File: src/rtl/regfile_wr_arbiter_pkg.sv
// Shared constants and types for the register-file write arbiter.
// Covers the arbiter, its decoder and its bus interface.
package regfile_pkg;

   localparam int AW   = 5;
   localparam int DW   = 32;
   localparam int NREG = 32;

   typedef enum logic [0:0] {
      PRI_ALU = 1'b0,
      PRI_MEM = 1'b1
   } pri_state_t;

   typedef enum logic [0:0] {
      SRC_ALU = 1'b0,
      SRC_MEM = 1'b1
   } src_t;

endpackage

File: src/rtl/regfile_wr_arbiter_if.sv
// Writeback, reservation and register-file write-port bundle.
// The arbiter uses the slave side; the pipeline uses the master side.
interface regfile_wr_arbiter_if
   import regfile_pkg::*;
();

   logic            alu_valid_i;
   logic [AW-1:0]   alu_addr_i;
   logic [DW-1:0]   alu_data_i;
   logic            alu_ready_o;
   logic            mem_valid_i;
   logic [AW-1:0]   mem_addr_i;
   logic [DW-1:0]   mem_data_i;
   logic            mem_ready_o;
   logic            rsv_valid_i;
   logic [AW-1:0]   rsv_addr_i;
   logic            flush_i;
   logic [NREG-1:0] we_o;
   logic [AW-1:0]   waddr_o;
   logic [DW-1:0]   wdata_o;
   logic [NREG-1:0] busy_o;

   modport slave (
      input  alu_valid_i, alu_addr_i, alu_data_i,
      input  mem_valid_i, mem_addr_i, mem_data_i,
      input  rsv_valid_i, rsv_addr_i, flush_i,
      output alu_ready_o, mem_ready_o,
      output we_o, waddr_o, wdata_o, busy_o
   );

   modport master (
      output alu_valid_i, alu_addr_i, alu_data_i,
      output mem_valid_i, mem_addr_i, mem_data_i,
      output rsv_valid_i, rsv_addr_i, flush_i,
      input  alu_ready_o, mem_ready_o,
      input  we_o, waddr_o, wdata_o, busy_o
   );

endinterface

File: src/rtl/regfile_wr_decoder.sv
// Address to one-hot register mask with enable.
// Register 0 is hardwired, so it never produces a mask bit.
module regfile_wr_decoder
   import regfile_pkg::*;
(
   input  logic            i_en,
   input  logic [AW-1:0]   i_addr,
   output logic [NREG-1:0] o_onehot
);

   always_comb begin
      o_onehot = '0;
      if (i_en && (i_addr != '0)) begin
         o_onehot[i_addr] = 1'b1;
      end
   end

endmodule

File: src/rtl/regfile_wr_arbiter.sv
// Round-robin arbiter between ALU and memory writeback for the single
// register-file write port, plus the per-register pending-write scoreboard.
module regfile_wr_arbiter
   import regfile_pkg::*;
(
   input logic                 clk_i,
   input logic                 rst_ni,
   regfile_wr_arbiter_if.slave bus
);

   pri_state_t      r_state;
   pri_state_t      w_stateNext;
   logic            w_aluGrant;
   logic            w_memGrant;
   logic            w_accept;
   src_t            w_src;
   logic [AW-1:0]   w_addr;
   logic [DW-1:0]   w_data;
   logic [NREG-1:0] w_weMask;
   logic [NREG-1:0] w_rsvMask;
   logic [NREG-1:0] r_we;
   logic [AW-1:0]   r_waddr;
   logic [DW-1:0]   r_wdata;
   logic [NREG-1:0] r_busy;

   always_ff @(posedge clk_i) begin
      if (!rst_ni) begin
         r_state <= PRI_ALU;
      end else begin
         r_state <= w_stateNext;
      end
   end

   // Grants are suppressed in reset so nothing is accepted and later dropped.
   always_comb begin
      w_stateNext = r_state;
      w_aluGrant  = 1'b0;
      w_memGrant  = 1'b0;
      w_src       = SRC_ALU;
      if (rst_ni) begin
         if (bus.alu_valid_i && bus.mem_valid_i) begin
            if (r_state == PRI_ALU) begin
               w_aluGrant = 1'b1;
            end else begin
               w_memGrant = 1'b1;
            end
         end else if (bus.alu_valid_i) begin
            w_aluGrant = 1'b1;
         end else if (bus.mem_valid_i) begin
            w_memGrant = 1'b1;
         end
      end
      if (w_aluGrant) begin
         w_stateNext = PRI_MEM;
         w_src       = SRC_ALU;
      end else if (w_memGrant) begin
         w_stateNext = PRI_ALU;
         w_src       = SRC_MEM;
      end
   end

   assign w_accept = w_aluGrant | w_memGrant;
   assign w_addr   = (w_src == SRC_MEM) ? bus.mem_addr_i : bus.alu_addr_i;
   assign w_data   = (w_src == SRC_MEM) ? bus.mem_data_i : bus.alu_data_i;

   regfile_wr_decoder u_weDecoder (
      .i_en     (w_accept),
      .i_addr   (w_addr),
      .o_onehot (w_weMask)
   );

   regfile_wr_decoder u_rsvDecoder (
      .i_en     (bus.rsv_valid_i),
      .i_addr   (bus.rsv_addr_i),
      .o_onehot (w_rsvMask)
   );

   // Set after clear so a same-cycle reservation keeps the bit; flush beats both.
   always_ff @(posedge clk_i) begin
      if (!rst_ni) begin
         r_we    <= '0;
         r_waddr <= '0;
         r_wdata <= '0;
         r_busy  <= '0;
      end else begin
         r_we <= w_weMask;
         if (w_accept) begin
            r_waddr <= w_addr;
            r_wdata <= w_data;
         end
         if (bus.flush_i) begin
            r_busy <= '0;
         end else begin
            r_busy <= (r_busy & ~w_weMask) | w_rsvMask;
         end
      end
   end

   assign bus.alu_ready_o = w_aluGrant;
   assign bus.mem_ready_o = w_memGrant;
   assign bus.we_o        = r_we;
   assign bus.waddr_o     = r_waddr;
   assign bus.wdata_o     = r_wdata;
   assign bus.busy_o      = r_busy;

endmodule

File: src/flat_wrapper.sv
// flat-port wrapper written by rule: the top's interface ports become plain ports
module regfile_wr_arbiter_flat import regfile_pkg::*;
  (clk_i, rst_ni, bus_alu_valid_i, bus_alu_addr_i, bus_alu_data_i, bus_mem_valid_i, bus_mem_addr_i, bus_mem_data_i, bus_rsv_valid_i, bus_rsv_addr_i, bus_flush_i, bus_alu_ready_o, bus_mem_ready_o, bus_we_o, bus_waddr_o, bus_wdata_o, bus_busy_o);
  regfile_wr_arbiter_if bus_i ();
  input logic clk_i;
  input logic rst_ni;
  input wire logic [$bits(bus_i.alu_valid_i)-1:0] bus_alu_valid_i;
  input wire logic [$bits(bus_i.alu_addr_i)-1:0] bus_alu_addr_i;
  input wire logic [$bits(bus_i.alu_data_i)-1:0] bus_alu_data_i;
  input wire logic [$bits(bus_i.mem_valid_i)-1:0] bus_mem_valid_i;
  input wire logic [$bits(bus_i.mem_addr_i)-1:0] bus_mem_addr_i;
  input wire logic [$bits(bus_i.mem_data_i)-1:0] bus_mem_data_i;
  input wire logic [$bits(bus_i.rsv_valid_i)-1:0] bus_rsv_valid_i;
  input wire logic [$bits(bus_i.rsv_addr_i)-1:0] bus_rsv_addr_i;
  input wire logic [$bits(bus_i.flush_i)-1:0] bus_flush_i;
  output wire logic [$bits(bus_i.alu_ready_o)-1:0] bus_alu_ready_o;
  output wire logic [$bits(bus_i.mem_ready_o)-1:0] bus_mem_ready_o;
  output wire logic [$bits(bus_i.we_o)-1:0] bus_we_o;
  output wire logic [$bits(bus_i.waddr_o)-1:0] bus_waddr_o;
  output wire logic [$bits(bus_i.wdata_o)-1:0] bus_wdata_o;
  output wire logic [$bits(bus_i.busy_o)-1:0] bus_busy_o;
  assign bus_i.alu_valid_i = bus_alu_valid_i;
  assign bus_i.alu_addr_i = bus_alu_addr_i;
  assign bus_i.alu_data_i = bus_alu_data_i;
  assign bus_i.mem_valid_i = bus_mem_valid_i;
  assign bus_i.mem_addr_i = bus_mem_addr_i;
  assign bus_i.mem_data_i = bus_mem_data_i;
  assign bus_i.rsv_valid_i = bus_rsv_valid_i;
  assign bus_i.rsv_addr_i = bus_rsv_addr_i;
  assign bus_i.flush_i = bus_flush_i;
  assign bus_alu_ready_o = bus_i.alu_ready_o;
  assign bus_mem_ready_o = bus_i.mem_ready_o;
  assign bus_we_o = bus_i.we_o;
  assign bus_waddr_o = bus_i.waddr_o;
  assign bus_wdata_o = bus_i.wdata_o;
  assign bus_busy_o = bus_i.busy_o;
  regfile_wr_arbiter u_core (.clk_i(clk_i), .rst_ni(rst_ni), .bus(bus_i));
endmodule
File: config.mk
export PLATFORM = asap7
export DESIGN_NAME = regfile_wr_arbiter_flat
export DESIGN_NICKNAME = d
export VERILOG_FILES = /design/src/rtl/regfile_wr_arbiter_pkg.sv /design/src/rtl/regfile_wr_arbiter_if.sv /design/src/rtl/regfile_wr_decoder.sv /design/src/rtl/regfile_wr_arbiter.sv /design/src/flat_wrapper.sv
export SDC_FILE = /design/constraint.sdc
export NUM_CORES = 1
export LEC_CHECK = 0
export BUFFER_PORTS_ARGS = -buffer_cell BUFx2_ASAP7_75t_R
export CAP_MARGIN = 10
export CORE_ASPECT_RATIO = 1.5
export CORE_MARGIN = 2.5
export CORE_UTILIZATION = 31
export CORNER = TC
export DETAILED_ROUTE_END_ITERATION = 10
export GPL_ROUTABILITY_DRIVEN = 0
export MAX_ROUTING_LAYER = M5
export PLACE_DENSITY_LB_ADDON = 0.08
export SETUP_SLACK_MARGIN = 50.0
export SLEW_MARGIN = 20
export SYNTH_ARGS = -nofsm -noshare
export SYNTH_HDL_FRONTEND = slang
export SYNTH_SLANG_ARGS = --single-unit
File: constraint.sdc
# times in ps, capacitances in fF
create_clock -name clk_i -period 325 [get_ports clk_i]
set_input_delay 32.5 -clock clk_i [delete_from_list [all_inputs] [get_ports clk_i]]
set_output_delay 32.5 -clock clk_i [all_outputs]
set_load 1 [all_outputs]
# == Word-level counts from Yosys, hierarchy flattened ==
# Cells that the tools add are included.
# word_totals
out_inout_bits,103
inputBits,85
wordCells,44
register_bits,102
# classes
magnitude_cmp,4
n_bitwise,5
n_mux,21
n_reduce_logical,9
# ops
cell,n
two-way mux 32 bit,3
bitwise AND 32 bit,1
inverter 32 bit,1
bitwise OR 32 bit,1
two-way mux 1 bit,15
"less-than comparator 5 x 6 -> 1 bit, second input constant",2
demux 1 bit (select 5 bit),2
">= comparator 5 x 1 -> 1 bit, second input constant",2
nonzero test 5 bit,2
logical AND 1 bit,5
two-way mux 5 bit,1
nonzero test 2 bit,1
OR reduction 2 bit,1
inverter 1 bit,1
bitwise OR 1 bit,1

# == Depth between registers and ports, before layout ==
# Gate-level depths: netlist (run 1).
# depth
ltp_word,15
depth_mapped,8
ltp_nobuf,4

# == By module ==
# Synthesis (run 1) repeated with hierarchy kept, for this count alone.
# unflattened
cells_unflattened,573
area_unflattened_um2,71.325
# modules_own_cells
module,area_per_inst_um2,instances,cells_per_inst,seq_area_each_um2
regfile_wr_arbiter,61.294,1,465,29.743
regfile_wr_decoder,5.016,2,54,0.000

# == Least setup slack after synthesis (run 1) ==
# OpenSTA, ideal clock, no wires.
# synth_timing
path_kind,register to register
start,reg u_core.r_state
end,"reg u_core.r_we[10], in the netlist u_core.bus.we_o[10]"
synth_period_minus_slack_ps,259.7
path_buffers,2
required_time_ps,304.6
path_stages_with_launch,7
t_arrival_ps,239.4
slack_ps,65.3
setup_ps,20.4
cell_sequence,DFFHQNx1 -> AND2x4 -> BUFx6f -> OR4x1 -> AO21x1 -> BUFx6f -> NOR2x2
# synth_via
elab_chain_len,11
word_cells_on_any_way,18
classes_between,2 x order compare; 12 x mux; 1 x bitwise; 3 x reduce/logical
# synth_rtl
item,line_no,source
"start, declared",regfile_wr_arbiter.sv:11,pri_state_t r_state;
"start signal, assigned",regfile_wr_arbiter.sv:30,r_state <= w_stateNext;
two-way mux 1 bit,regfile_wr_arbiter.sv:42,if (r_state == PRI_ALU) begin
two-way mux 1 bit,regfile_wr_arbiter.sv:41,if (bus.alu_valid_i && bus.mem_valid_i) begin
two-way mux 1 bit,regfile_wr_arbiter.sv:40,if (rst_ni) begin
two-way mux 1 bit,regfile_wr_arbiter.sv:56,end else if (w_memGrant) begin
two-way mux 1 bit,regfile_wr_arbiter.sv:53,if (w_aluGrant) begin
two-way mux 5 bit,regfile_wr_arbiter.sv:63,assign w_addr = (w_src == SRC_MEM) ? bus.mem_addr_i : bus.alu_addr_i;
less-than comparator 5 x 6 -> 1 bit (not written as such) / >= comparator 5 x 1 -> 1 bit (equally long branches),regfile_wr_decoder.sv:14,o_onehot[i_addr] = 1'b1;
logical AND 1 bit (not written as such),regfile_wr_decoder.sv:14,
two-way mux 1 bit (not written as such),regfile_wr_decoder.sv:14,
demux 1 bit (select 5 bit),regfile_wr_decoder.sv:14,
two-way mux 32 bit *,regfile_wr_decoder.sv:13,if (i_en && (i_addr != '0)) begin
"end signal, assigned",regfile_wr_arbiter.sv:86,r_we <= w_weMask;
"end, declared",regfile_wr_arbiter.sv:21,logic [NREG-1:0] r_we;
# Mark *: on every way between the ends. The rest lies on a longest branch, timed or not.
# A chain may end at the register's enable or synchronous reset.

# == Final worst setup path (run 1) ==
# layout_timing
start,reg u_core.r_state
end,"reg u_core.r_we[22], in the netlist u_core.bus.we_o[22]"
# The elaborated chain is that of the path after synthesis.

==> results.txt, run 1 <==
- Die height: around 24 um
- Vias in the first global route: 5,425
* Adder-cell share of the synthesized area: 0%
* Fraction of the mapped netlist area in simple logic gates: between 10% and 20%
- Total number of placement rows: 69
- Overall via count from detail_route: around 6k
* TritonCTS clock tree: built
- After detailed routing, the average wire length per cell comes to about 2.5 um.
- Hold buffer count at CTS: 0
- The first detailed-routing pass ran for 4 iterations.
- The synthesized netlist devotes between 20% and 30% of its cell area to compound gates.
- CTS max path bufs: 2
* Cell area after synthesis: ~75 um2
- Register bit count reported by yosys: 100
- On the worst path, the slowest cell contributes a delay of 65 ps.
- Data required time of the worst path: ~390 ps
* Ranking of synthesized cells by instance count: INVx1_ASAP7_75t_R, DFFHQNx1_ASAP7_75t_R, AO21x1_ASAP7_75t_R, OA211x2_ASAP7_75t_R, AND3x1_ASAP7_75t_R
- Max stage delay cell, worst path: DFFHQNx1_ASAP7_75t_R
* Worst Hold Launch: bus_mem_valid_i
- Reg-to-Reg Start: u_core.r_state$_SDFFE_PN0P_
- Summed over all layers, the global routing overflow is 0.
* Mean instance size in the synthesized netlist: 0.125 um2
* Cell at the root of the clock tree: BUFx4_ASAP7_75t_R
* Post-route DRC: 0
* Wire length of the first global-routing pass: between 3000 and 4000 um
* Clock Power Share: a little over a quarter
- Number of endpoints with negative hold slack in the final report: 0
- Slew @ Worst Pin: between 100 and 150 ps
* Run status: completed
- After detailed routing, the number of vias per cell comes to around 6.4.
- In this design, the largest share of critical-path delay is due to buffers and inverters.
* Most common cell in the synthesized netlist: INVx1_ASAP7_75t_R
- Total power: about 730 uW
- Combinational share of power: 20.2%
- Number of nets in the final layout: between 800 and 900
* Clock-pin slew reported for the worst setup and hold paths after clock tree synthesis: 27 ps
* Number of CTS-inserted buffers: 9
* Cell breakdown of the critical path: NAND2x2 -> BUFx3 -> BUFx6f -> AO211x2 -> AO21x1 -> BUFx5 -> NOR2x2
- Along the worst path, the maximum fanout reaches 9.
* Async set or reset register ratio after synthesis: 0%
* Fraction of layout instances using a drive strength above 1: ~44%
* Largest area contributor in the synthesized netlist: DFFHQNx1_ASAP7_75t_R
* Diode insertion count for antenna repair: 0
- Maximum number of pins on one net before global-route repair: 49
- Total net switching power: roughly 210 uW
- Total negative slack: 0 ps
- Together, buffers and inverters on the worst path number 3.
- Number of ports placed on the die boundary: between 150 and 200
- Once placement completed, the tool counted placed cells totaling 885.
- Across the run, the number of max-cap violations was 0.
- STA classifies the critical path startpoint as a flop.
- For this configuration, the core starts out at a cell density of approximately a third.
- Of the total synthesized cell area, the portion taken by XOR and XNOR cells is 0%.
- Synthesized instance count: 601
- Final Skew: around 2.7 ps
- For this run, the total global-route usage over all layers was measured as 8.22%.
* Class of the most critical hold timing path: input pin to flop
* Fin. max-slew vios: 0
- The top cell type by area accounts for roughly 39% of the synthesized area.
- Number of sinks driven by the clock tree: 100
- Once detail routing completed, the nets flagged for antenna violations numbered 0.
- For this block, the initial DRC count from the detailed router was 151.
- Count of distinct cell types in the synthesized netlist: 25
- Rel. slew slack: between 50 and 60%
- Static leakage: between 80 and 90 nW
- Sequential element share of the synthesized area: approximately two fifths
- Final count of negative-setup-slack endpoints: 0
* Post-detail-place hpwl: around 1800 um
- Die area: 426 um2
- Tracing the worst setup path back leads to its startpoint at u_core.r_state$_SDFFE_PN0P_.
- The core region is about 240 um2.
* Switching Share: 28.4%
- Clock Latency Late Sink: between 60 and 70 ps
- After layout, the minimum clock period comes to ~270 ps.
- During placement, the flow inserted port buffers numbering roughly 190.
- Cell internal power was estimated by the tool at 524 uW.
- In this run the number of H-tree levels came out at 3.
* Arrival time at the worst endpoint: around 330 ps
* Power density over the cells: 7980 nW/um2
* WS Path Type: flop to flop
- For this run, the number of Yosys warnings is 1.
* Main combinational cell family by area after synthesis: compound AO/OA/AOI/OAI gates
* Max rail drop VDD: around 2.3 mV
* Kind of capture point of the worst setup path: flop
* Portion of total power attributed to sequential cells: 52.7%
- Wires add up to roughly 2300 um.
* Width of the die: around 18 um
- Derived from the worst setup path, the maximum achievable clock frequency is between 3000 and 4000 MHz.
- Leading cell types by total area after synthesis: DFFHQNx1_ASAP7_75t_R, OA211x2_ASAP7_75t_R, AO21x1_ASAP7_75t_R
- The worst path uses between 80% and 90% of the clock period.
- Non-filler instance count after layout: roughly 910
- Setup repair after global routing missed its margin: yes
- Layout area overhead: 22.2%
- In the synthesized netlist the dominant register cell turns out to be DFFHQNx1_ASAP7_75t_R.
-- routing by layer --
metal	global-route usage (%)	share of wire (%)	routed length, um
M3	11.8	44	1020
M2	12.0	36	821
M4	4.51	14	332
M5	2.86	5.6	129
M7	-	0	0
M6	-	0	0
-- worst paths after layout --
kind | to | slack [ps] | cells past startpoint
setup / recovery | u_core.bus.we_o[22]$_SDFF_PN0_ | 56 | 7
hold / removal | u_core.r_state$_SDFFE_PN0P_ | 7 | 3
setup reg to reg | u_core.bus.we_o[22]$_SDFF_PN0_ | 56 | 7
hold reg to reg | u_core.bus.wdata_o[29]$_SDFFE_PN0P_ | 82 | 2
-- through the flow --
stage,area (um2),util [%],setup WS (ps),hold slack (ps)
after floorplan,75.1,-,65.3,48.9
after global placement,88.6,37.6,40.0,80.4
after detailed placement,88.6,37.6,34.0,81.1
after CTS,90.7,38.5,43.8,2.77
after global routing,91.8,39.0,49.4,2.27
final,91.8,39.0,56.2,6.83
-- registers in the layout, summed over array words and instances (netlist names) --
register            count
u_core.bus.busy_o      31
u_core.r_state          1
u_core.bus.wdata_o     32
u_core.bus.we_o        31
u_core.bus.waddr_o      5
-- cells by family (layout without fill, tap and decap cells) --
| logic type | Yosys count | after routing |
|---|---|---|
| buf+inv | 169 | 342 |
| flops | 100 | 100 |
| simple gates | 141 | 141 |
| other cells | 1 | 2 |
| compound gates | 190 | 190 |
-- tightest hold or removal path, stage by stage --
cell and delay, ps:
BUFx2_ASAP7_75t_R 22, NOR2x1_ASAP7_75t_R 12, OA21x2_ASAP7_75t_R 23
-- power by group through the flow --
| stage | logic (mW) | clock network, mW | registers, mW |
|---|---|---|---|
| 2_1_floorplan | 0.106 | 0 | 0.401 |
| 3_3_place_gp | 0.143 | 0 | 0.401 |
| 3_5_place_dp | 0.143 | 0 | 0.402 |
| 4_1_cts | 0.146 | 0.203 | 0.386 |
| 5_1_grt | 0.157 | 0.216 | 0.386 |
| 6_report | 0.148 | 0.199 | 0.386 |
-- area by class of cell --
class                      instances  area, um2
clock buffer                      13       1.34
clock inverter                     3      0.248
fill                            1220        144
inverter                         116       5.07
multi-input combinational        331       35.7
sequential                       100       29.2
tap                              138       4.02
tie                                2     0.0875
timing repair buffer             210       16.1
-- timing repair --
action	4_1_cts	5_1_grt
endpoints found under the setup margin	25	47
gates cloned	0	1
setup buffers	3	8
resized for setup	11	12
pin swaps	1	5
-- cell usage in the layout (no fill, tap or decap), drive strengths merged, types with 4 or more instances in the layout --
cell type    n
AND2         5
AND3        47
AO21        75
AO211        4
AO22         4
AO221       35
BUF        223
DFFHQN     100
INV        119
NAND2       44
NOR2        33
OA211       69
OR4          8
Note: power is estimated with default switching activity, not from simulation.
==> run 2, diff against run 1 <==
clock period = 220 ps   (was 325 ps; I/O delays follow)
==> results.txt, run 2 (same netlist as run 1, synthesis figures left out) <==
- Run status: finished, violations left
* Violations in the final reports: negative setup slack
* Number of CTS-inserted buffers: 9 (unchanged)
* DP Cell Count: 925 (+4.5%)
- The hold violation total from the final report is 0 (unchanged).
* Commonest non-fill, non-tap cells in the layout: BUFx3_ASAP7_75t_R, BUFx2_ASAP7_75t_R, INVx1_ASAP7_75t_R, DFFHQNx1_ASAP7_75t_R, AO21x1_ASAP7_75t_R
- CTS max path bufs: 2 (unchanged)
- Non-filler instance count after layout: 1,053 (+15%)
- Slack of the worst reg-to-reg path: -32 ps (-88 ps)
- The worst path required time came to 277 ps (-112 ps).
- The die width is 17.7 um (unchanged).
* Diode insertion count for antenna repair: 0 (unchanged)
- Number of buffer and inverter instances along the worst setup path: 4 (+1)
- STA classifies the critical path startpoint as a flop.
- Number of ports placed on the die boundary: 188 (unchanged)
* Total of fill cells in the finished design: 1,271 (+4.2%)
- Worst reg2reg path depth: 8 (+1)
- The number of endpoints failing setup at the final stage was 100 (+100).
* Slew @ Worst Pin: 95.7 ps (-34.7 ps)
- Total number of placement rows: 69 (unchanged)
- Core Box Area: 235 um2 (unchanged)
* WS Path Type: flop to flop
- Reg-to-Reg Start: u_core.r_state$_SDFFE_PN0P_
* All-Layer GR Usage: 8.62% (+0.39 points)
- The most numerous cell type found on the critical path is BUFx3_ASAP7_75t_R.
- Hold EP: u_core.r_state$_SDFFE_PN0P_
* DR WL/cell: 2.30 um (-9.1%)
* Clock period minus final worst setup slack: 252 ps (-17.1 ps)
- The area growth from synthesis to layout is 42.9%.
- Post-detail-place hpwl: 1880 um (+2.6%)
- Maximum number of pins on one net before global-route repair: 59 (+20%)
- First-iteration detailed-routing DRC count: 152 (+0.66%)
- The peak clock frequency supported by timing came to 3970 MHz (+6.8%).
* Detailed-route wire length: 2420 um (+4.9%)
* Max stage delay cell, worst path: DFFHQNx1_ASAP7_75t_R
- Static leakage: 111 nW (+37%)
* TritonCTS clock tree: built
* Min Hold Slack: 8.59 ps (+1.77 ps)
- The max-capacitance violation count came to 0 (unchanged).
- The latest clock arrival within the worst-skew pair is 67 ps (about the same).
- Worst Hold Launch: bus_mem_valid_i
- The antenna violation net count after detailed routing was 0 (unchanged).
- Starting density of the core: 31.9% (unchanged)
- The worst slew slack as a fraction of its limit came to 70.1% (+11 points).
- The total power per unit cell area was 11,200 nW/um2 (+41%).
- Final Skew: 3.25 ps (+0.571 ps)
* Total power: 1.21 mW (+65%)
- The root buffer cell chosen for the clock tree is BUFx4_ASAP7_75t_R.
- Number of buffer cells added on primary ports: 185 (unchanged)
* Vias in the first global route: 6,270 (+16%)
* CP startpoint: u_core.r_state$_SDFFE_PN0P_
- Wire length of the first global-routing pass: 3530 um (+6.7%)
- The least setup slack across all paths after layout was -31.7 ps (-87.9 ps).
- Fraction of layout instances using a drive strength above 1: 53.2% (+8.8 points)
- Hold Path Stages: 4 (+1)
* Length of the first detailed-routing pass in iterations: 4 (unchanged)
- Number of nets in the final layout: 995 (+16%)
- Fin. max-slew vios: 0 (unchanged)
* Overall via count from detail_route: 6,539 (+12%)
- The post-route core utilization was 45.6% (+6.6 points).
* Number of sinks driven by the clock tree: 100 (unchanged)
- The die extent in y is 24.1 um (unchanged).
- STA classifies the critical path endpoint as a flop.
- Vias per inst: 6.21 (-3.3%)
- The post-route standard cell area excluding fillers was 107 um2 (+17%).
* Class of the most critical hold timing path: input pin to flop
- The final critical-path share of the clock period came to 114% (+32 points).
* Most common cell after layout, fill and taps aside: BUFx3_ASAP7_75t_R
- The endpoint identified for the worst register-to-register timing path is u_core.bus.wdata_o[8]$_SDFFE_PN0P_.
* Arrival time at the worst endpoint: 308 ps (-24 ps)
- Critical-path maximum fanout: 6 (-3)
- In this design, the largest share of critical-path delay is due to buffers and inverters.
* Cell breakdown of the critical path: BUFx3 -> NAND2x2 -> BUFx3 -> BUFx12f -> BUFx4 -> AND3x1 -> AO21x1 -> OA211x2
* Global route overflow: 0 (unchanged)
- The instance area at placement was 93.5 um2 (+5.5%).
* Setup repair after global routing missed its margin: yes
- The peak supply drop came to 3.83 mV (+65%).
- The delay of the slowest cell on the worst path was 58 ps (-7 ps).
- The H-tree depth is 3 (unchanged).
- The detailed-route DRC error count was 0 (unchanged).
- The area of the die was 426 um2 (unchanged).
- The flip-flop count of the largest register, all copies and words added was 32 (unchanged).
- Clock-pin slew reported for the worst setup and hold paths after clock tree synthesis: 28 ps (about the same)
-- run 2: cell types whose count changed in the layout (fill, tap and decap cells not counted), sizes merged --
| cell | previous run | this run |
|---|---|---|
| INV | 119 | 117 |
| BUF | 223 | 364 |
| AND2 | 5 | 6 |
-- run 2: stage by stage --
stage,setup TNS (ps),worst slack [ps]
3_5_place_dp,-1872,-27.0
3_3_place_gp,-1844,-26.6
6_report,-2290,-31.7
2_1_floorplan,-2087,-34.1
5_1_grt,-3073,-41.0
4_1_cts,-1889,-30.8
-- run 2: worst reg2reg max path, stage delays in order (launching register included) --
cell and delay [ps]:
DFFHQNx1_ASAP7_75t_R 58, BUFx3_ASAP7_75t_R 26, NAND2x2_ASAP7_75t_R 17, BUFx3_ASAP7_75t_R 24
BUFx12f_ASAP7_75t_R 19, BUFx4_ASAP7_75t_R 31, AND3x1_ASAP7_75t_R 24, AO21x1_ASAP7_75t_R 17
OA211x2_ASAP7_75t_R 25
-- run 2: cell type report --
cell class,count,area [um2],area share (%)
clock buffers,15,1.90,1.77
inverters,116,5.13,4.78
multi-input cells,332,35.8,33.4
repair buffers,349,31.1,29.0
tie cells,2,0.0875,0.0815
well taps,138,4.02,3.75
clock inverters,1,0.117,0.109
flip-flops and latches,100,29.2,27.2
-- run 2: worst max-delay path by stage --
stage | cells past startpoint | to
after global routing | 6 | bus_mem_ready_o
after floorplan | 6 | u_core.bus.we_o[5]$_SDFF_PN0_
after detailed placement | 7 | u_core.bus.we_o[4]$_SDFF_PN0_
after CTS | 6 | bus_mem_ready_o
final | 8 | u_core.bus.wdata_o[8]$_SDFFE_PN0P_
after global placement | 7 | u_core.bus.we_o[4]$_SDFF_PN0_
-- run 2: per-layer routing --
layer | wire (um) | track usage (%) | vias up
M1 | - | - | 2655
M2 | 815 | 11.6 | 3396
M3 | 1150 | 13.6 | 402
M4 | 322 | 4.63 | 86
M5 | 127 | 2.51 | 0
M6 | 0 | - | 0
M7 | 0 | - | -
-- run 2: timing repair --
item	4_1_cts	5_1_grt
pin swaps	12	5
hold buffers	31	1
hold endpoints to repair	31	1
gates cloned	2	2
gates resized for setup	113	10
setup buffers	51	25
setup endpoints to repair	200	200
-- run 2: where the power goes --
| group | internal (mW) | switching (mW) |
|---|---|---|
| registers | 0.557 | 0.0101 |
| logic | 0.162 | 0.132 |
| clock network | 0.163 | 0.182 |
| total | 0.882 | 0.324 |
